<file path="src/rtl/pmem_arbiter.sv">
// pmem_arbiter: shares the single physical-memory port between the I-cache
// (read only) and the D-cache (read/write). One transaction is in flight at a
// time. D-side requests win arbitration, but after STARVE_MAX consecutive D
// grants while I is waiting, I is granted once so fetch keeps making progress.
//
// Optional feature macro: PMEM_ARB_PERF_EN
//   defined   : perf_i_wait / perf_d_wait count requester wait cycles
//               (saturating at 16'hFFFF, cleared only by reset)
//   undefined : both perf outputs are tied to 0 and no counters are built
//
// state    | meaning
// ---------+--------------------------------------------------------------
// IDLE     | no transaction; arbitrate among pending requests
// SERVE_I  | I-cache line read in flight on pmem
// SERVE_D  | D-cache line read or write in flight on pmem

module pmem_arbiter #(
  parameter int ADDR_W     = 16,
  parameter int LINE_W     = 128,
  parameter int STARVE_MAX = 4
) (
  input  logic              clk,
  input  logic              reset_n,

  input  logic              i_read,
  input  logic [ADDR_W-1:0] i_address,
  output logic [LINE_W-1:0] i_rdata,
  output logic              i_resp,

  input  logic              d_read,
  input  logic              d_write,
  input  logic [ADDR_W-1:0] d_address,
  input  logic [LINE_W-1:0] d_wdata,
  output logic [LINE_W-1:0] d_rdata,
  output logic              d_resp,

  output logic              pmem_read,
  output logic              pmem_write,
  output logic [ADDR_W-1:0] pmem_address,
  output logic [LINE_W-1:0] pmem_wdata,
  input  logic [LINE_W-1:0] pmem_rdata,
  input  logic              pmem_resp,

  output logic              busy,
  output logic [15:0]       perf_i_wait,
  output logic [15:0]       perf_d_wait
);

  localparam int STARVE_W = 4;
  localparam logic [STARVE_W-1:0] STARVE_LIM = STARVE_W'(STARVE_MAX);

  typedef enum logic [1:0] {
    ST_IDLE    = 2'd0,
    ST_SERVE_I = 2'd1,
    ST_SERVE_D = 2'd2
  } state_t;

  state_t state_q, state_d;

  logic                grant_i, grant_d;
  logic                d_pend;

  logic                pmem_read_q,    pmem_read_d;
  logic                pmem_write_q,   pmem_write_d;
  logic [ADDR_W-1:0]   pmem_address_q, pmem_address_d;
  logic [LINE_W-1:0]   pmem_wdata_q,   pmem_wdata_d;
  logic [STARVE_W-1:0] starve_q,       starve_d;

  assign d_pend = d_read | d_write;

  // State register
  always_ff @(posedge clk or negedge reset_n) begin
    if (!reset_n) begin
      state_q <= ST_IDLE;
    end else begin
      state_q <= state_d;
    end
  end

  // Next-state logic: arbitrate in IDLE, return to IDLE on memory completion
  always_comb begin
    state_d = state_q;
    grant_i = 1'b0;
    grant_d = 1'b0;
    unique case (state_q)
      ST_IDLE: begin
        if (d_pend && (!i_read || (starve_q < STARVE_LIM))) begin
          state_d = ST_SERVE_D;
          grant_d = 1'b1;
        end else if (i_read) begin
          state_d = ST_SERVE_I;
          grant_i = 1'b1;
        end
      end
      ST_SERVE_I, ST_SERVE_D: begin
        if (pmem_resp) begin
          state_d = ST_IDLE;
        end
      end
      default: state_d = ST_IDLE;
    endcase
  end

  // Outputs: completion pulses gated by the owning state, read data passed through
  always_comb begin
    i_resp  = 1'b0;
    d_resp  = 1'b0;
    busy    = (state_q != ST_IDLE);
    i_rdata = pmem_rdata;
    d_rdata = pmem_rdata;
    if (state_q == ST_SERVE_I) begin
      i_resp = pmem_resp;
    end
    if (state_q == ST_SERVE_D) begin
      d_resp = pmem_resp;
    end
  end

  // Next values of the pmem request registers and the starvation counter.
  // A simultaneous d_read/d_write is issued as a write.
  always_comb begin
    pmem_read_d    = pmem_read_q;
    pmem_write_d   = pmem_write_q;
    pmem_address_d = pmem_address_q;
    pmem_wdata_d   = pmem_wdata_q;
    starve_d       = starve_q;
    if (grant_d) begin
      pmem_read_d    = ~d_write;
      pmem_write_d   = d_write;
      pmem_address_d = d_address;
      pmem_wdata_d   = d_wdata;
      starve_d       = i_read ? (starve_q + 1'b1) : '0;
    end else if (grant_i) begin
      pmem_read_d    = 1'b1;
      pmem_write_d   = 1'b0;
      pmem_address_d = i_address;
      starve_d       = '0;
    end else if ((state_q != ST_IDLE) && pmem_resp) begin
      pmem_read_d    = 1'b0;
      pmem_write_d   = 1'b0;
    end
  end

  // pmem request registers and starvation counter
  always_ff @(posedge clk or negedge reset_n) begin
    if (!reset_n) begin
      pmem_read_q    <= 1'b0;
      pmem_write_q   <= 1'b0;
      pmem_address_q <= '0;
      pmem_wdata_q   <= '0;
      starve_q       <= '0;
    end else begin
      pmem_read_q    <= pmem_read_d;
      pmem_write_q   <= pmem_write_d;
      pmem_address_q <= pmem_address_d;
      pmem_wdata_q   <= pmem_wdata_d;
      starve_q       <= starve_d;
    end
  end

  assign pmem_read    = pmem_read_q;
  assign pmem_write   = pmem_write_q;
  assign pmem_address = pmem_address_q;
  assign pmem_wdata   = pmem_wdata_q;

`ifdef PMEM_ARB_PERF_EN
  // A requester is waiting when it asks but is neither owning the port nor
  // being granted on this edge.
  logic        i_wait, d_wait;
  logic [15:0] perf_i_q, perf_i_d;
  logic [15:0] perf_d_q, perf_d_d;

  assign i_wait = i_read && (state_q != ST_SERVE_I) && !grant_i;
  assign d_wait = d_pend && (state_q != ST_SERVE_D) && !grant_d;

  // Saturating wait-cycle counters
  always_comb begin
    perf_i_d = perf_i_q;
    perf_d_d = perf_d_q;
    if (i_wait && (perf_i_q != 16'hFFFF)) begin
      perf_i_d = perf_i_q + 16'd1;
    end
    if (d_wait && (perf_d_q != 16'hFFFF)) begin
      perf_d_d = perf_d_q + 16'd1;
    end
  end

  // Wait-cycle counter registers
  always_ff @(posedge clk or negedge reset_n) begin
    if (!reset_n) begin
      perf_i_q <= '0;
      perf_d_q <= '0;
    end else begin
      perf_i_q <= perf_i_d;
      perf_d_q <= perf_d_d;
    end
  end

  assign perf_i_wait = perf_i_q;
  assign perf_d_wait = perf_d_q;
`else
  assign perf_i_wait = 16'd0;
  assign perf_d_wait = 16'd0;
`endif

endmodule

</file>
<file path="config.mk">
export PLATFORM = ihp-sg13g2
export DESIGN_NAME = pmem_arbiter
export DESIGN_NICKNAME = d
export VERILOG_FILES = /design/src/rtl/pmem_arbiter.sv
export SDC_FILE = /design/constraint.sdc
export NUM_CORES = 1
export LEC_CHECK = 0
export CORE_AREA = 18 18 233 236
export DETAILED_ROUTE_END_ITERATION = 7
export DIE_AREA = 0 0 251 254
export DONT_BUFFER_PORTS = 1
export PLACE_DENSITY_LB_ADDON = 0.12
export SETUP_SLACK_MARGIN = 0.05
export SYNTH_ARGS = -nofsm -noshare
export SYNTH_HDL_FRONTEND = slang
export SYNTH_SLANG_ARGS = --single-unit
</file>
<file path="constraint.sdc">
create_clock -name clk -period 2.3 [get_ports clk]
set_input_delay 0 -clock clk [delete_from_list [all_inputs] [get_ports clk]]
set_output_delay 0 -clock clk [all_outputs]
set_load 0.005 [all_outputs]
</file>
<file path="ihp-sg13g2_excerpts/config.mk">
# From ihp-sg13g2/config.mk (excerpt)
# The design's config.mk overrides what is set with ?=.
export DONT_USE_CELLS += \
sg13g2_lgcp_1 \
sg13g2_sighold \
sg13g2_slgcp_1 \
sg13g2_dfrbp_2
export MIN_ROUTING_LAYER    ?= Metal2
export MAX_ROUTING_LAYER    ?= Metal5
</file>
<file path="ihp-sg13g2_excerpts/tech.lef">
# From ihp-sg13g2/lef/sg13g2_tech.lef (excerpt)
LAYER Metal1
  TYPE ROUTING ;
  DIRECTION HORIZONTAL ;
  PITCH 0.42 ;
  WIDTH 0.16 ;
END Metal1
LAYER Metal2
  TYPE ROUTING ;
  DIRECTION VERTICAL ;
  PITCH 0.48 ;
  WIDTH 0.20 ;
END Metal2
LAYER Metal3
  TYPE ROUTING ;
  DIRECTION HORIZONTAL ;
  PITCH 0.42 ;
  WIDTH 0.20 ;
END Metal3
LAYER Metal4
  TYPE ROUTING ;
  DIRECTION VERTICAL ;
  PITCH 0.48 ;
  WIDTH 0.20 ;
END Metal4
LAYER Metal5
  TYPE ROUTING ;
  DIRECTION HORIZONTAL ;
  PITCH 0.42 ;
  WIDTH 0.20 ;
END Metal5
# From ihp-sg13g2/lef/sg13g2_stdcell.lef (excerpt)
SITE CoreSite
  CLASS CORE ;
  SIZE 0.48 BY 3.78 ;
END CoreSite
</file>
<file path="ihp-sg13g2_excerpts/setRC.tcl">
# From ihp-sg13g2/setRC.tcl (excerpt)
# Resistance in kohm and capacitance in pF, per um of wire. Final timing uses extracted values instead.
set_layer_rc -layer Metal2 -resistance 2.53519E-03 -capacitance 1.69121E-04
set_layer_rc -layer Metal3 -resistance 1.54329E-03 -capacitance 1.82832E-04
set_layer_rc -layer Metal4 -resistance 6.31424E-04 -capacitance 1.66454E-04
set_layer_rc -layer Metal5 -resistance 6.84051E-04 -capacitance 8.57431E-05
set_wire_rc -signal -resistance 2.07259E-03 -capacitance 1.73072E-04
set_wire_rc -clock -resistance 2.48603E-03 -capacitance 1.44812E-04
</file>
<file path="ihp-sg13g2_excerpts/cells.lib">
/* An excerpt, not the whole library; the values are those that the flow read. Cells: for some kinds
   of gate, the type with the most total area after synthesis of the first run. Some cells of the
   worst setup path after synthesis of the first run are included. Delay tables are given for some
   arcs of that path, cut to the rows and columns near its slews and loads. Where several tables fit
   an arc's edges, the slowest sets its delay; tables that set no delay on this path are left out.
   The other tables are samples, cut to their first index points. Other cells, attributes and tables
   are omitted. */
/* ihp-sg13g2/lib/sg13g2_stdcell_typ_1p20V_25C.lib */
library (sg13g2_stdcell_typ_1p20V_25C) {
  delay_model : table_lookup;
  capacitive_load_unit (1,pf);
  leakage_power_unit : "1pW";
  time_unit : "1ns";
  voltage_unit : "1V";
  input_threshold_pct_fall : 50;
  input_threshold_pct_rise : 50;
  nom_temperature : 25;
  nom_voltage : 1.2;
  output_threshold_pct_fall : 50;
  output_threshold_pct_rise : 50;
  slew_lower_threshold_pct_fall : 20;
  slew_lower_threshold_pct_rise : 20;
  slew_upper_threshold_pct_fall : 80;
  slew_upper_threshold_pct_rise : 80;
  operating_conditions (sg13g2_stdcell_typ_1p20V_25C) {
    process : 1;
    temperature : 25;
    voltage : 1.2;
  }
  lu_table_template (TIMING_DELAY_7x7ds1) {
    variable_1 : input_net_transition;
    variable_2 : total_output_net_capacitance;
  }
  power_lut_template (passive_POWER_7x1ds1) {
    variable_1 : input_transition_time;
  }
  cell (sg13g2_buf_1) {
    area : 7.2576;
    cell_leakage_power : 110.317;
    pin (X) {
      direction : "output";
      function : "A";
      max_capacitance : 0.3;
    }
    pin (A) {
      direction : "input";
      capacitance : 0.00226339;
      rise_capacitance : 0.00229273;
      fall_capacitance : 0.00223405;
    }
  }
  cell (sg13g2_buf_16) {
    area : 45.36;
    pin (X) {
      direction : "output";
      function : "A";
      max_capacitance : 4.8;
      timing () {
        related_pin : "A";
        timing_sense : positive_unate;
        timing_type : combinational;
        cell_rise (TIMING_DELAY_7x7ds1) {
          index_1 ("0.0186, 0.0966");
          index_2 ("0.001, 0.3744, 0.624");
          values ( \
            "0.0559696, 0.129942, 0.174003", \
            "0.09361, 0.168776, 0.212744" \
          );
        }
      }
    }
    pin (A) {
      direction : "input";
      capacitance : 0.0170499;
      rise_capacitance : 0.0173358;
      fall_capacitance : 0.016764;
    }
  }
  cell (sg13g2_dfrbpq_1) {
    area : 48.9888;
    cell_leakage_power : 510.516;
    pin (Q) {
      direction : "output";
      function : "IQ";
      max_capacitance : 0.3;
      timing () {
        related_pin : "CLK";
        timing_sense : non_unate;
        timing_type : rising_edge;
        cell_fall (TIMING_DELAY_7x7ds1) {
          index_1 ("0.0186, 0.0966");
          index_2 ("0.001, 0.0234");
          values ( \
            "0.154285, 0.209118", \
            "0.191894, 0.246853" \
          );
        }
      }
    }
    pin (CLK) {
      direction : "input";
      capacitance : 0.00276968;
      rise_capacitance : 0.00296935;
      fall_capacitance : 0.00253673;
      internal_power () {
        rise_power (passive_POWER_7x1ds1) {
          index_1 ("0.0186, 0.0966, 0.174");
          values ( \
            "0.0110468, 0.0106605, 0.0106869" \
          );
        }
      }
    }
    pin (D) {
      direction : "input";
      capacitance : 0.00141962;
      rise_capacitance : 0.00140953;
      fall_capacitance : 0.00142972;
    }
    pin (RESET_B) {
      direction : "input";
      capacitance : 0.00508666;
      rise_capacitance : 0.00509659;
      fall_capacitance : 0.00507838;
    }
    ff (IQ,IQN) {
      clear : "RESET_B'";
      clocked_on : "CLK";
      next_state : "D";
    }
  }
  cell (sg13g2_inv_4) {
    area : 10.8864;
    pin (Y) {
      direction : "output";
      function : "!(A)";
      max_capacitance : 1.2;
      timing () {
        related_pin : "A";
        timing_sense : negative_unate;
        timing_type : combinational;
        cell_fall (TIMING_DELAY_7x7ds1) {
          index_1 ("0.0186, 0.0966");
          index_2 ("0.001, 0.0936");
          values ( \
            "0.0162646, 0.0721143", \
            "0.0319803, 0.117677" \
          );
        }
      }
    }
    pin (A) {
      direction : "input";
      capacitance : 0.0112211;
      rise_capacitance : 0.0114223;
      fall_capacitance : 0.0110198;
    }
  }
  cell (sg13g2_mux2_1) {
    area : 18.144;
    cell_leakage_power : 246.339;
    pin (X) {
      direction : "output";
      function : "(!S*A0)+(S*A1)";
      max_capacitance : 0.3;
      timing () {
        related_pin : "S";
        timing_sense : negative_unate;
        timing_type : combinational;
        when : "(A0 * !A1)";
        cell_fall (TIMING_DELAY_7x7ds1) {
          index_1 ("0.0186, 0.0966, 0.174");
          index_2 ("0.001, 0.0234");
          values ( \
            "0.138607, 0.204684", \
            "0.171992, 0.237997", \
            "0.193266, 0.259153" \
          );
        }
      }
    }
    pin (A0) {
      direction : "input";
      capacitance : 0.00278055;
      rise_capacitance : 0.00282301;
      fall_capacitance : 0.00273808;
    }
    pin (A1) {
      direction : "input";
      capacitance : 0.00288461;
      rise_capacitance : 0.0029269;
      fall_capacitance : 0.00284232;
    }
    pin (S) {
      direction : "input";
      capacitance : 0.00505031;
      rise_capacitance : 0.00509659;
      fall_capacitance : 0.00500403;
    }
  }
  cell (sg13g2_nand2_1) {
    area : 7.2576;
    cell_leakage_power : 81.2456;
    pin (Y) {
      direction : "output";
      function : "!(A*B)";
      max_capacitance : 0.3;
    }
    pin (A) {
      direction : "input";
      capacitance : 0.00288593;
      rise_capacitance : 0.00292764;
      fall_capacitance : 0.00284422;
    }
    pin (B) {
      direction : "input";
      capacitance : 0.00297812;
      rise_capacitance : 0.00309603;
      fall_capacitance : 0.0028602;
    }
  }
  cell (sg13g2_nor2_1) {
    area : 7.2576;
    cell_leakage_power : 82.9235;
    pin (Y) {
      direction : "output";
      function : "!(A+B)";
      max_capacitance : 0.3;
    }
    pin (A) {
      direction : "input";
      capacitance : 0.00304068;
      rise_capacitance : 0.00301218;
      fall_capacitance : 0.00306918;
    }
    pin (B) {
      direction : "input";
      capacitance : 0.00291906;
      rise_capacitance : 0.00299277;
      fall_capacitance : 0.00284534;
    }
  }
  cell (sg13g2_nor2_2) {
    area : 10.8864;
    pin (Y) {
      direction : "output";
      function : "!(A+B)";
      max_capacitance : 0.3;
      timing () {
        related_pin : "B";
        timing_sense : negative_unate;
        timing_type : combinational;
        cell_rise (TIMING_DELAY_7x7ds1) {
          index_1 ("0.0186, 0.0966");
          index_2 ("0.001, 0.0234, 0.039");
          values ( \
            "0.0310609, 0.0993172, 0.144975", \
            "0.0515849, 0.133242, 0.179925" \
          );
        }
      }
    }
    pin (A) {
      direction : "input";
      capacitance : 0.00580332;
      rise_capacitance : 0.0057576;
      fall_capacitance : 0.00584904;
    }
    pin (B) {
      direction : "input";
      capacitance : 0.00560432;
      rise_capacitance : 0.00575112;
      fall_capacitance : 0.00545751;
    }
  }
  cell (sg13g2_nor3_2) {
    area : 16.3296;
    pin (Y) {
      direction : "output";
      function : "!(A+B+C)";
      max_capacitance : 0.6;
      timing () {
        related_pin : "B";
        timing_sense : negative_unate;
        timing_type : combinational;
        cell_rise (TIMING_DELAY_7x7ds1) {
          index_1 ("0.0186, 0.0966, 0.174");
          index_2 ("0.001, 0.0468");
          values ( \
            "0.0646975, 0.269395", \
            "0.0892436, 0.298488", \
            "0.103805, 0.324675" \
          );
        }
      }
    }
    pin (A) {
      direction : "input";
      capacitance : 0.00575969;
      rise_capacitance : 0.00569391;
      fall_capacitance : 0.00582547;
    }
    pin (B) {
      direction : "input";
      capacitance : 0.0057518;
      rise_capacitance : 0.00575015;
      fall_capacitance : 0.00575344;
    }
    pin (C) {
      direction : "input";
      capacitance : 0.00557185;
      rise_capacitance : 0.00574315;
      fall_capacitance : 0.00540054;
    }
  }
}
</file>
Yosys cells after proc, flatten, opt, wreduce, memory -nomap -nowiden
Index checks and enable logic that the tools add are counted.

Output and inout bits: 437. Input bits: 294. Register bits: 152.

Magnitude comparators: 1. Eq/ne operators: 4. Reduce and logical (&&, ||, !) cells: 10. Muxes and demuxes: 21. Bitwise operators: 2. Add/subtract/negate cells: 1.

Operators with widths (count): 2-to-1 mux 16 bit (2); 2-to-1 mux 1 bit (12); 2-to-1 mux 4 bit (3); 2-to-1 mux 2 bit (3); adder 4 x 1 -> 4 bit, second input constant (1); < comparator 4 x 3 -> 1 bit, second input constant (1); one-hot mux 2 bit (2 select lines) (1); nonzero test 2 bit (2); inequality test 3 bit, second input constant (1); nonzero test 3 bit (1); == test 2 x 1 -> 1 bit, second input constant (1); == test 2 bit, second input constant (1); logical AND 1 bit (2); logical NOT 2 bit (1); inequality test 2 bit, second input constant (1); AND reduction 2 bit (1); OR reduction 2 bit (1); logical NOT 1 bit (1); logical OR 1 bit (1); NOT 1 bit (1); bitwise OR 1 bit (1).

Depth between registers and ports, before layout
Gate-level depths: netlist of the first run.

Depth in word-level cells: 7. Depth in mapped cells: 8.

Worst setup path after synthesis of the first run
No wires, ideal clock.

Path kind: register -> register. From: reg state_q[1]. To: reg pmem_wdata_q[10] (netlist: pmem_wdata[10]). Setup time: 0.122 ns. Stages on the path, launching flop included: 8. Arrival time: 0.886 ns. Data required time: 2.178 ns. Slack: 1.292 ns. Path through: dfrbpq_1 > nor2_2 > inv_4 > nor3_2 > buf_8 > buf_16 > buf_16 > mux2_1.

Word-level cells in the longest chain between the ends: 2.

Ends and longest elaborated chain: start, declared (RTL line 58) `state_t state_q, state_d;`; start signal, assigned (RTL line 76) `state_q <= state_d;`; logical NOT 2 bit (RTL line 85) `unique case (state_q)`; 2-to-1 mux 1 bit (RTL line 85); end signal, assigned (RTL line 156) `pmem_wdata_q <= pmem_wdata_d;`; end, declared (RTL line 66) `logic [LINE_W-1:0] pmem_wdata_q, pmem_wdata_d;`.

No other way between the ends. A chain may end at the register's enable or synchronous reset.

Final worst setup path of the first run
From: reg starve_q[2]. To: reg pmem_address_q[2] (netlist: pmem_address[2]).

Word-level cells in the longest chain between the ends: 6. Elaborated cells on any way between the ends: 9. Those cells by class: 1 x order compare; 5 x mux; 3 x reduce/logical.

Ends and longest elaborated chain: start, declared (RTL line 67) `logic [STARVE_W-1:0] starve_q, starve_d;`; start signal, assigned (RTL line 157) `starve_q <= starve_d;`; < comparator 4 x 3 -> 1 bit * (RTL line 87) `if (d_pend && (!i_read || (starve_q < STARVE_LIM))) begin`; logical OR 1 bit * (RTL line 87); logical AND 1 bit * (RTL line 87); 2-to-1 mux 1 bit (RTL line 87); 2-to-1 mux 1 bit (RTL line 85); 2-to-1 mux 16 bit or nonzero test 2 bit (tied branches); end signal, assigned (RTL line 155) `pmem_address_q <= pmem_address_d;`; end, declared (RTL line 65) `logic [ADDR_W-1:0] pmem_address_q, pmem_address_d;`.

Mark *: on every way between the ends. The rest lies on a longest branch, timed or not.

Cells and area after synthesis of the first run, for the excerpt's cell types
Cells by type: dfrbpq_1 (count 151, area of all instances 7397.3 um^2); mux2_1 (count 161, area of all instances 2921.2 um^2); buf_1 (count 288, area of all instances 2090.2 um^2); buf_16 (count 11, area of all instances 499.0 um^2); nand2_1 (count 7, area of all instances 50.8 um^2); nor2_1 (count 5, area of all instances 36.3 um^2); nor2_2 (count 2, area of all instances 21.8 um^2); nor3_2 (count 1, area of all instances 16.3 um^2); inv_4 (count 1, area of all instances 10.9 um^2); types not in the excerpt (16) (count 30, area of all instances 379.2 um^2); total (count 657, area of all instances 13422.9 um^2).

Worst setup path after synthesis of the first run, arc by arc
No wires, ideal clock.

Path kind: register -> register. Clock arrival at the launching flip-flop: 0.0000 ns.

Arc by arc: dfrbpq_1 (timing arc CLK -> Q, transitions rise -> fall, input transition 0.0000 ns, load capacitance 0.0199 pF, arc delay 0.1915 ns, output arrival 0.1915 ns); nor2_2 (timing arc B -> Y, transitions fall -> rise, input transition 0.0686 ns, load capacitance 0.0176 pF, arc delay 0.1013 ns, output arrival 0.2928 ns); inv_4 (timing arc A -> Y, transitions rise -> fall, input transition 0.0958 ns, load capacitance 0.0227 pF, arc delay 0.0518 ns, output arrival 0.3446 ns); nor3_2 (timing arc B -> Y, transitions fall -> rise, input transition 0.0362 ns, load capacitance 0.0087 pF, arc delay 0.1049 ns, output arrival 0.4495 ns); buf_8 (timing arc A -> X, transitions rise -> rise, input transition 0.0921 ns, load capacitance 0.0435 pF, arc delay 0.1084 ns, output arrival 0.5578 ns); buf_16 (timing arc A -> X, transitions rise -> rise, input transition 0.0379 ns, load capacitance 0.1734 pF, arc delay 0.0996 ns, output arrival 0.6574 ns); buf_16 (timing arc A -> X, transitions rise -> rise, input transition 0.0570 ns, load capacitance 0.0510 pF, arc delay 0.0845 ns, output arrival 0.7419 ns); mux2_1 (timing arc S -> X, transitions rise -> fall, input transition 0.0282 ns, load capacitance 0.0014 pF, arc delay 0.1440 ns, output arrival 0.8859 ns).

Arrival time: 0.8859 ns. Data required time: 2.1783 ns. Slack: 1.2924 ns.

==> run metrics, run 1 <==
crit path capture type=flip-flop; crit path max fanout=8; MaxCap Viol Count=0; Data required, critical path=2.55 ns; HPWL after DPL=31500 um; first-pass GRT wire length=49600 um; antenna cells=0; Tmin final=1.56 ns; Worst Max-Slew Pin Slew=0.435 ns; fill count=2830; Pwr per Cell Area=717 nW/um^2; f_max=0.640 GHz; proportion of layout cells with a drive suffix above 1=0.0898; Slew Viols, Final=0; Lkg Pwr=2080 nW; post-layout net count=922; Via Count=4349; Mean Syn Cell Area=20.4 um^2; CP arrival=1.81 ns; full die area=63800 um^2; outcome=finished, violations left; Initial DRT Pass Iterations=5; area leader, netlist=dfrbpq_1; DRC violations left=0; clock-pin transition on the worst setup and hold timing paths=0.02 ns; CTS max path bufs=3; vias in the first global route=4621; Final setup viols=0; cell row count=57; Well Taps=0; CTS sink cnt=151; commonest non-fill, non-tap cell in the layout=dlygate4sd3_1; relative slew slack=0.826; failing checks=hold timing, fanout limit; Initial Util=0.290; Area contributors post-synth=dfrbpq_1, mux2_1, buf_1; Initial DRC Count=298; CTS tree=done; Fin. Hold Viols=1; GRT Overall Usage=0.0760; IO buf count=0; Die W=251 um; Die H=254 um; Worst Hold Class=in2reg; Yosys cell types=25; initial antenna violation count=0; ANT nets after route=0; H-tree Lvls=5; WHS=-0.00160 ns; Mapped Cells=657; max-fanout violation count=3; final setup skew=0.0104 ns; R2R cell count=6; setup tns final=0 ns; Placement Setup Slack=0.734 ns; Synth Warn #=1; total grt overflow=0; Final Cycle Share=0.679; Synth-to-Final Area Change=14.9%; total CTS buffers=49; DR WL/cell=63.6 um; synthesis-stage register bit count=151; RSZ-0062 raised after global routing=false; most frequent cells in the layout=dlygate4sd3_1, mux2_1, dfrbpq_1, buf_8, tielo; RD Place Congestion=0.610; CP Launch Type=flip-flop; top cell type's share of synthesized area=0.551; PnR worst setup slack=0.738 ns; root buf cell=buf_8; worst skew pair latency=0.37 ns; IO Count=731; Post-Syn Area=13400 um^2; vias per inst=6.85; largest net degree at the start of global routing=152; WS Path Type=reg2reg; Detailed Route WL=40400 um; sequential area share after synthesis=0.551; hold depth=4; Max VDD drop=0.00367 V; CORE AREA=46200 um^2
sequential cells by signal (all words and copies together) (netlist names):
register      flops
pmem_wdata      128
pmem_address     16
starve_q          3
state_q           2
pmem_read         1
pmem_write        1
cells by family (layout without fill, tap and decap cells):
family | count (synthesis) | after routing | share of synthesized area
other cells | 1 | 32 | 0.000541
xor+xnor | 1 | 1 | 0.00108
buf+inv | 311 | 258 | 0.208
mux | 161 | 161 | 0.218
compound gates | 8 | 8 | 0.00581
flops | 151 | 151 | 0.551
simple gates | 24 | 24 | 0.0160
through the flow:
step	cell area [um^2]	total power, mW	cells	util	hold slack, ns
after floorplan	13600	7.65	688	-	0.0535
final	15400	11.1	635	0.334	-0.00160
after detailed placement	11100	7.88	408	0.240	0.0000273
after CTS	14300	11.1	567	0.309	-0.258
after global placement	11100	7.90	408	0.240	0.0000273
after global routing	15400	11.6	635	0.334	0.000111
worst paths after layout:
kind	start	to	slack (ns)
setup / recovery	starve_q[2]	pmem_address[2]	0.74
min in group asynchronous	reset_n	pmem_wdata[70]	0.51
hold reg to reg	state_q[0]	state_q[1]	0.28
max in group asynchronous	reset_n	starve_q[1]	1.45
hold / removal	d_read	starve_q[1]	-0.002
setup reg to reg	starve_q[2]	pmem_address[2]	0.74
power by group:
group | switching [mW] | internal (mW)
Combinational | 0.601 | 1.26
Sequential | 0.845 | 5.35
Clock | 0.938 | 2.07
Total | 2.38 | 8.68
worst max-delay path, stage by stage, from the launching register on:
cell and delay (ns):
dfrbpq_1 0.20, and2_2 0.12, nor2_1 0.16, buf_1 0.24
mux2_1 0.22, dlygate4sd3_1 0.39, mux2_1 0.12
metal layers:
| metal | global-route usage | part of all wire | wire, um |
|---|---|---|---|
| Metal2 | 0.159 | 0.46 | 18600 |
| Metal3 | 0.127 | 0.47 | 19100 |
| Metal4 | 0.0119 | 0.037 | 1500 |
| Metal5 | 0.00857 | 0.031 | 1240 |
synthesized netlist by cell type, drive strengths merged:
| cell type | number |
|---|---|
| a22oi | 1 |
| and2 | 1 |
| o21ai | 4 |
| a21o | 1 |
| nand2 | 7 |
| buf | 308 |
| inv | 3 |
| tielo | 1 |
| nand2b | 1 |
| mux2 | 161 |
| nor4 | 1 |
| and3 | 1 |
| nor2 | 7 |
| nand3 | 2 |
| dfrbpq | 151 |
| xnor2 | 1 |
| a21oi | 2 |
| nor3 | 4 |
cell type report:
class / instances / area [um^2] / area share
Sequential cell: 151 / 7400 / 0.479
Multi-Input combinational cell: 194 / 3230 / 0.209
Timing Repair Buffer: 197 / 3000 / 0.194
Clock buffer: 49 / 1500 / 0.0975
Tie cell: 32 / 232 / 0.0151
Clock inverter: 9 / 49.0 / 0.00318
Inverter: 3 / 21.8 / 0.00141
timing repair:
action | 4_1_cts | 5_1_grt
setup buffers | 0 | 0
endpoints found under the setup margin | 0 | 0
endpoints found under the hold margin | 302 | 193
hold buffers | 101 | 68
gates resized for setup | 0 | 0
Power figures use the tool's default switching activity.
==> run 2: changes to the inputs <==
==> constraint.sdc (replaced) <==
create_clock -name clk -period 1.49 [get_ports clk]
set_input_delay 0 -clock clk [delete_from_list [all_inputs] [get_ports clk]]
set_output_delay 0 -clock clk [all_outputs]
set_load 0.005 [all_outputs]
==> run 2 against run 1 <==
The flow still finishes with violations (hold timing, fanout limit). Clock skew is 0.0052 ns lower. Via count rose by 5.3%. Non-clock buffer count grew 9. Critical path depth is 2 higher. Routed wire length up 2.1%. Final cell count increased by 1.4%. Flip-flop and latch count did not move. Maximum frequency up 12%. Combinational power is 58% higher. Power grew 55%. Sequential share of layout area fell by 0.62 points. Critical endpoint is now pmem_wdata[24].
==> run metrics, run 2 (same netlist as run 1, synthesis figures left out) <==
CP arrival=1.63 ns (was 1.81 ns); Initial DRT Pass Iterations=5 (unchanged); internal power=13.5 mW (was 8.68 mW); crit path max fanout=8 (unchanged); CP Launch Type=flip-flop (unchanged); vias per inst=7.11 (was 6.85); worst skew pair latency=0.36 ns (was 0.37 ns); relative slew slack=0.677 (was 0.826); HPWL after DPL=31900 um (was 31500 um); Initial Util=0.290 (unchanged); initial antenna violation count=0 (unchanged); CTS max path bufs=3 (unchanged); H-tree Lvls=5 (unchanged); Final Util=0.338 (was 0.334); Reg-to-Reg Start=state_q[1] (was starve_q[2]); GR Util Metal4=0.0127 (was 0.0119); max-fanout violation count=5 (was 3); Pwr Total=17.2 mW (was 11.1 mW); MaxCap Viol Count=0 (unchanged); total grt overflow=0 (unchanged); Worst Hold Class=in2async (was in2reg); fill count=2786 (was 2830); CTS sink cnt=151 (unchanged); root buf cell=buf_8 (unchanged); IO buf count=0 (unchanged); cell row count=57 (unchanged); Initial DRC Count=343 (was 298); outcome=finished, violations left (unchanged); post-layout net count=931 (was 922); Worst Max-Slew Pin Slew=0.810 ns (was 0.435 ns); combinational power share=0.171 (was 0.168); largest net degree at the start of global routing=152 (unchanged); Tmin final=1.39 ns (was 1.56 ns); Final setup viols=0 (unchanged); routing usage on Metal3=0.132 (was 0.127); worst setup path startpoint=state_q[1] (was starve_q[2]); commonest non-fill, non-tap cell in the layout=dlygate4sd3_1 (unchanged); Slew Viols, Final=0 (unchanged); switching share of power=0.215 (about the same); Final Cycle Share=0.933 (was 0.679); Psw=3.69 mW (was 2.38 mW); clock network fraction of total power=0.270 (was 0.272); most frequent cells in the layout=dlygate4sd3_1, mux2_1, dfrbpq_1, buf_8, tielo (unchanged); Metal2 usage=0.152 (was 0.159); final setup skew=0.00525 ns (was 0.0104 ns); PnR worst setup slack=0.0996 ns (was 0.738 ns); crit path capture type=flip-flop (unchanged); failing checks=hold timing, fanout limit (unchanged); first-pass GRT wire length=49600 um (about the same); Lkg Pwr=2070 nW (was 2080 nW); WS Path Type=reg2reg (unchanged); ANT nets after route=0 (unchanged); RSZ-0062 raised after global routing=true (was false); GRT Overall Usage=0.0760 (about the same); Die H=254 um (unchanged); full die area=63800 um^2 (unchanged); Synth-to-Final Area Change=16.5% (was 14.9%); Largest register FFs=128 (unchanged); DRC violations left=0 (unchanged); Placement Setup Slack=0.129 ns (was 0.734 ns); Fin. Hold Viols=81 (was 1); CORE AREA=46200 um^2 (unchanged); WHS=-0.250 ns (was -0.00160 ns); sequential power share=0.558 (was 0.560); Die W=251 um (unchanged); CTS tree=done (unchanged); Max VDD drop=0.0173 V (was 0.00367 V); IO Count=731 (unchanged); setup tns final=0 ns (unchanged); DR WL/cell=64.0 um (was 63.6 um); total CTS buffers=49 (unchanged); Data required, critical path=1.73 ns (was 2.55 ns); Detailed Route WL=41200 um (was 40400 um); RD Place Congestion=0.621 (was 0.610); Via Count=4580 (was 4349); proportion of layout cells with a drive suffix above 1=0.109 (was 0.0898); busiest grt layer=Metal2 (unchanged); Well Taps=0 (unchanged); vias in the first global route=4659 (was 4621); clock-pin transition on the worst setup and hold timing paths=0.03 ns (was 0.02 ns); antenna cells=0 (unchanged); f_max=0.719 GHz (was 0.640 GHz); Pwr per Cell Area=1100 nW/um^2 (was 717 nW/um^2)
-- run 2: critical path, cell delays in order, from the launching register on --
cell and delay [ns]:
dfrbpq_2 0.21, nor2_2 0.11, inv_4 0.07, nor3_2 0.14, buf_8 0.11, buf_8 0.08, buf_4 0.12, buf_1 0.21
mux2_1 0.22
-- run 2: final timing paths --
check	to	slack (ns)	depth (start not counted)
worst max register to register	pmem_wdata[24]	0.1	8
worst max-delay path	pmem_wdata[24]	0.1	8
worst min-delay path	pmem_wdata[103]	-0.25	0
min in group clk	starve_q[0]	-0.01	4
worst min register to register	state_q[1]	0.28	1
max in group asynchronous	pmem_wdata[79]	0.39	3
-- run 2: final cells by class --
class,instances,area (um^2),area share
flip-flops and latches,151,7400,0.473
multi-input cells,194,3230,0.206
repair buffers,206,3200,0.205
clock buffers,49,1500,0.0962
tie cells,32,232,0.0149
clock inverters,9,49.0,0.00313
inverters,3,21.8,0.00139
-- run 2: layer usage --
layer / routed length [um] / share of wire / up-vias
Metal5: 1290 / 0.031 / -
Metal4: 1750 / 0.042 / 100
Metal3: 19600 / 0.48 / 206
Metal2: 18600 / 0.45 / 2330
Metal1: - / - / 1944
-- run 2: stage by stage --
stage / area [um^2] / std cells / hold WS [ns]
2_1_floorplan: 13600 / 688 / 0.0535
3_3_place_gp: 11200 / 412 / 0.0000273
3_5_place_dp: 11200 / 412 / 0.0000273
4_1_cts: 14400 / 571 / -0.258
5_1_grt: 15600 / 644 / -0.245
6_report: 15600 / 644 / -0.250
-- run 2: power groups by stage --
stage | Sequential [mW] | Combinational (mW) | Clock, mW
after global placement | 9.77 | 2.48 | 0
after detailed placement | 9.66 | 2.59 | 0
after CTS | 9.68 | 2.75 | 4.72
after floorplan | 8.87 | 2.95 | 0
after global routing | 9.84 | 3.18 | 4.90
final | 9.58 | 2.94 | 4.64
-- run 2: what timing repair did --
action | 4_1_cts | 5_1_grt
resized for setup | 0 | 1
setup buffers | 0 | 2
hold buffers | 101 | 72
hold endpoints to repair | 302 | 124
endpoints found under the setup margin | 0 | 9
==> run 3: changes to the inputs <==
--- a/config.mk
+++ b/config.mk
@@ -9,6 +9,7 @@
 export DETAILED_ROUTE_END_ITERATION = 7
 export DIE_AREA = 0 0 251 254
 export DONT_BUFFER_PORTS = 1
+export GPL_TIMING_DRIVEN = 0
 export PLACE_DENSITY_LB_ADDON = 0.12
 export SETUP_SLACK_MARGIN = 0.05
 export SYNTH_ARGS = -nofsm -noshare
==> run 3 against run 2 <==
The run still ends with hold timing, fanout limit unresolved. Core utilization grew 5.5 points. Die area did not move. Combinational power up 31%. Highest routed layer unchanged.
==> run metrics, run 3 (same netlist as run 1, synthesis figures left out) <==
CTS max path bufs=3 (unchanged); Placed Cells=702 (was 412); RSZ-0062 raised after global routing=false (was true); clock network fraction of total power=0.256 (was 0.270); Tmin final=1.38 ns (was 1.39 ns); R2R cell count=8 (unchanged); Largest register FFs=128 (unchanged); worst skew pair latency=0.37 ns (was 0.36 ns); Reg-to-Reg Start=starve_q[2] (was state_q[1]); multi-input logic area=3230 um^2 (about the same); most frequent cells in the layout=buf_1, dlygate4sd3_1, mux2_1, dfrbpq_1, buf_8 (was dlygate4sd3_1, mux2_1, dfrbpq_1, buf_8, tielo); Initial Util=0.290 (unchanged); CTS tree=done (unchanged); ANT nets after route=0 (unchanged); Metal3 WL=23000 um (was 19600 um); Die H=254 um (unchanged); CTS sink cnt=151 (unchanged); outcome=finished, violations left (unchanged); DRC violations left=0 (unchanged); Detailed Route WL=48200 um (was 41200 um); Pwr per Cell Area=992 nW/um^2 (was 1100 nW/um^2); HPWL after DPL=40300 um (was 31900 um); first-pass GRT wire length=62800 um (was 49600 um); Worst path most repeated cell=buf_8 (unchanged); Final Cycle Share=0.924 (was 0.933); setup tns final=0 ns (unchanged); setup slack, reg-to-reg=0.11 ns (was 0.1 ns); crit path max fanout=8 (unchanged); Well Taps=0 (unchanged); sequential power share=0.531 (was 0.558); WS Path Type=reg2reg (unchanged); register area=7400 um^2 (about the same); Worst Max-Slew Pin Slew=0.248 ns (was 0.810 ns); initial antenna violation count=0 (unchanged); Final setup viols=0 (unchanged); RD Place Congestion=0.681 (was 0.621); H-tree Lvls=5 (unchanged); Pwr Total=18.0 mW (was 17.2 mW); Psw=3.89 mW (was 3.69 mW); Crit-path slowest cell=dlygate4sd3_1 (was mux2_1); Synth-to-Final Area Change=35.4% (was 16.5%); PnR worst setup slack=0.114 ns (was 0.0996 ns); total CTS buffers=49 (unchanged); total grt overflow=0 (unchanged); GRT Overall Usage=0.0925 (was 0.0760); WL Metal2=23400 um (was 18600 um); Slew Viols, Final=0 (unchanged); Placement Setup Slack=-0.651 ns (was 0.129 ns); DR top layer=Metal5 (unchanged); f_max=0.726 GHz (was 0.719 GHz); DR WL/cell=51.7 um (was 64.0 um); Worst Hold Class=in2async (unchanged); vias in the first global route=5817 (was 4659); Final Util=0.393 (was 0.338); internal power=14.1 mW (was 13.5 mW); crit path capture type=flip-flop (unchanged); fill count=2698 (was 2786); switching share of power=0.216 (was 0.215); Initial DRT Pass Iterations=4 (was 5); combinational power share=0.213 (was 0.171); CP cell instances=and2_2 -> nor2_2 -> buf_8 -> buf_8 -> buf_8 -> mux2_1 -> dlygate4sd3_1 -> mux2_1 (was nor2_2 -> inv_4 -> nor3_2 -> buf_8 -> buf_8 -> buf_4 -> buf_1 -> mux2_1); Post-DP Area=13700 um^2 (was 11200 um^2); routed wl Metal4=1860 um (was 1750 um); full die area=63800 um^2 (unchanged); Final Non-Filler Cells=933 (was 644); CORE AREA=46200 um^2 (unchanged); antenna cells=0 (unchanged); Die W=251 um (unchanged); Initial DRC Count=180 (was 343); proportion of layout cells with a drive suffix above 1=0.0943 (was 0.109); failing checks=hold timing, fanout limit (unchanged); MaxCap Viol Count=0 (unchanged); IO Count=731 (unchanged); commonest non-fill, non-tap cell in the layout=buf_1 (was dlygate4sd3_1); slowest stage delay, CP=0.39 ns (was 0.22 ns); max-fanout violation count=1 (was 5); largest net degree at the start of global routing=152 (unchanged); worst reg2reg path endpoint=pmem_address[14] (was pmem_wdata[24]); root buf cell=buf_8 (unchanged); clock-pin transition on the worst setup and hold timing paths=0.03 ns (about the same); Data required, critical path=1.74 ns (was 1.73 ns); Lkg Pwr=1940 nW (was 2070 nW); WHS=-0.255 ns (was -0.250 ns); cell row count=57 (unchanged); CP Launch Type=flip-flop (unchanged); Max VDD drop=0.0105 V (was 0.0173 V); final setup skew=0.00506 ns (was 0.00525 ns); vias per inst=5.68 (was 7.11); relative slew slack=0.901 (was 0.677); Via Count=5304 (was 4580); post-layout net count=1220 (was 931); top cell family by delay on the critical path=buffers and inverters (unchanged); Final Cell Area=18200 um^2 (was 15600 um^2); CP arrival=1.62 ns (was 1.63 ns); Fin. Hold Viols=151 (was 81); IO buf count=0 (unchanged); sum of buffers and inverters on the critical path=4 (was 5)
## run 3: cell types whose count changed in the layout (fill, tap and decap cells not counted), sizes merged
cell and change:
dlygate4sd3 -3, buf +292
## run 3: power groups by stage
stage | registers (mW) | clock network, mW | logic [mW]
floorplan | 8.87 | 0 | 2.95
global placement | 9.71 | 0 | 3.30
detailed placement | 9.62 | 0 | 3.53
CTS | 9.64 | 4.70 | 3.76
global route | 9.80 | 4.89 | 4.11
finish | 9.57 | 4.62 | 3.84
## run 3: per-layer routing
metal / vias to the layer above / GRT usage
Metal4: 6 / 0.0113
Metal3: 132 / 0.158
Metal5: - / 0
Metal1: 2519 / -
Metal2: 2647 / 0.205
## run 3: area by class of cell
class / instances / area share
inverters: 3 / 0.00120
repair buffers: 187 / 0.163
tie cells: 32 / 0.0128
clock inverters: 9 / 0.00270
multi-input cells: 194 / 0.178
plain buffers: 308 / 0.153
flip-flops and latches: 151 / 0.407
clock buffers: 49 / 0.0828
## run 3: worst max-delay path by stage
stage                      from                to  slack (ns)  cells past startpoint
floorplan            state_q[1]    pmem_wdata[10]        0.48                      7
global placement     state_q[1]    pmem_wdata[14]        0.30                      7
detailed placement   state_q[1]    pmem_wdata[29]       -0.65                      9
CTS                  state_q[1]    pmem_wdata[98]        0.06                      9
global route        starve_q[2]  pmem_address[12]        0.05                      8
finish              starve_q[2]  pmem_address[14]        0.11                      8
## run 3: timing repair
item | in CTS | in global routing
hold buffers | 154 | 12
endpoints found under the hold margin | 302 | 157
pin swaps | 1 | 3
resized for setup | 11 | 15
setup buffers | 1 | 4
setup endpoints to repair | 80 | 72
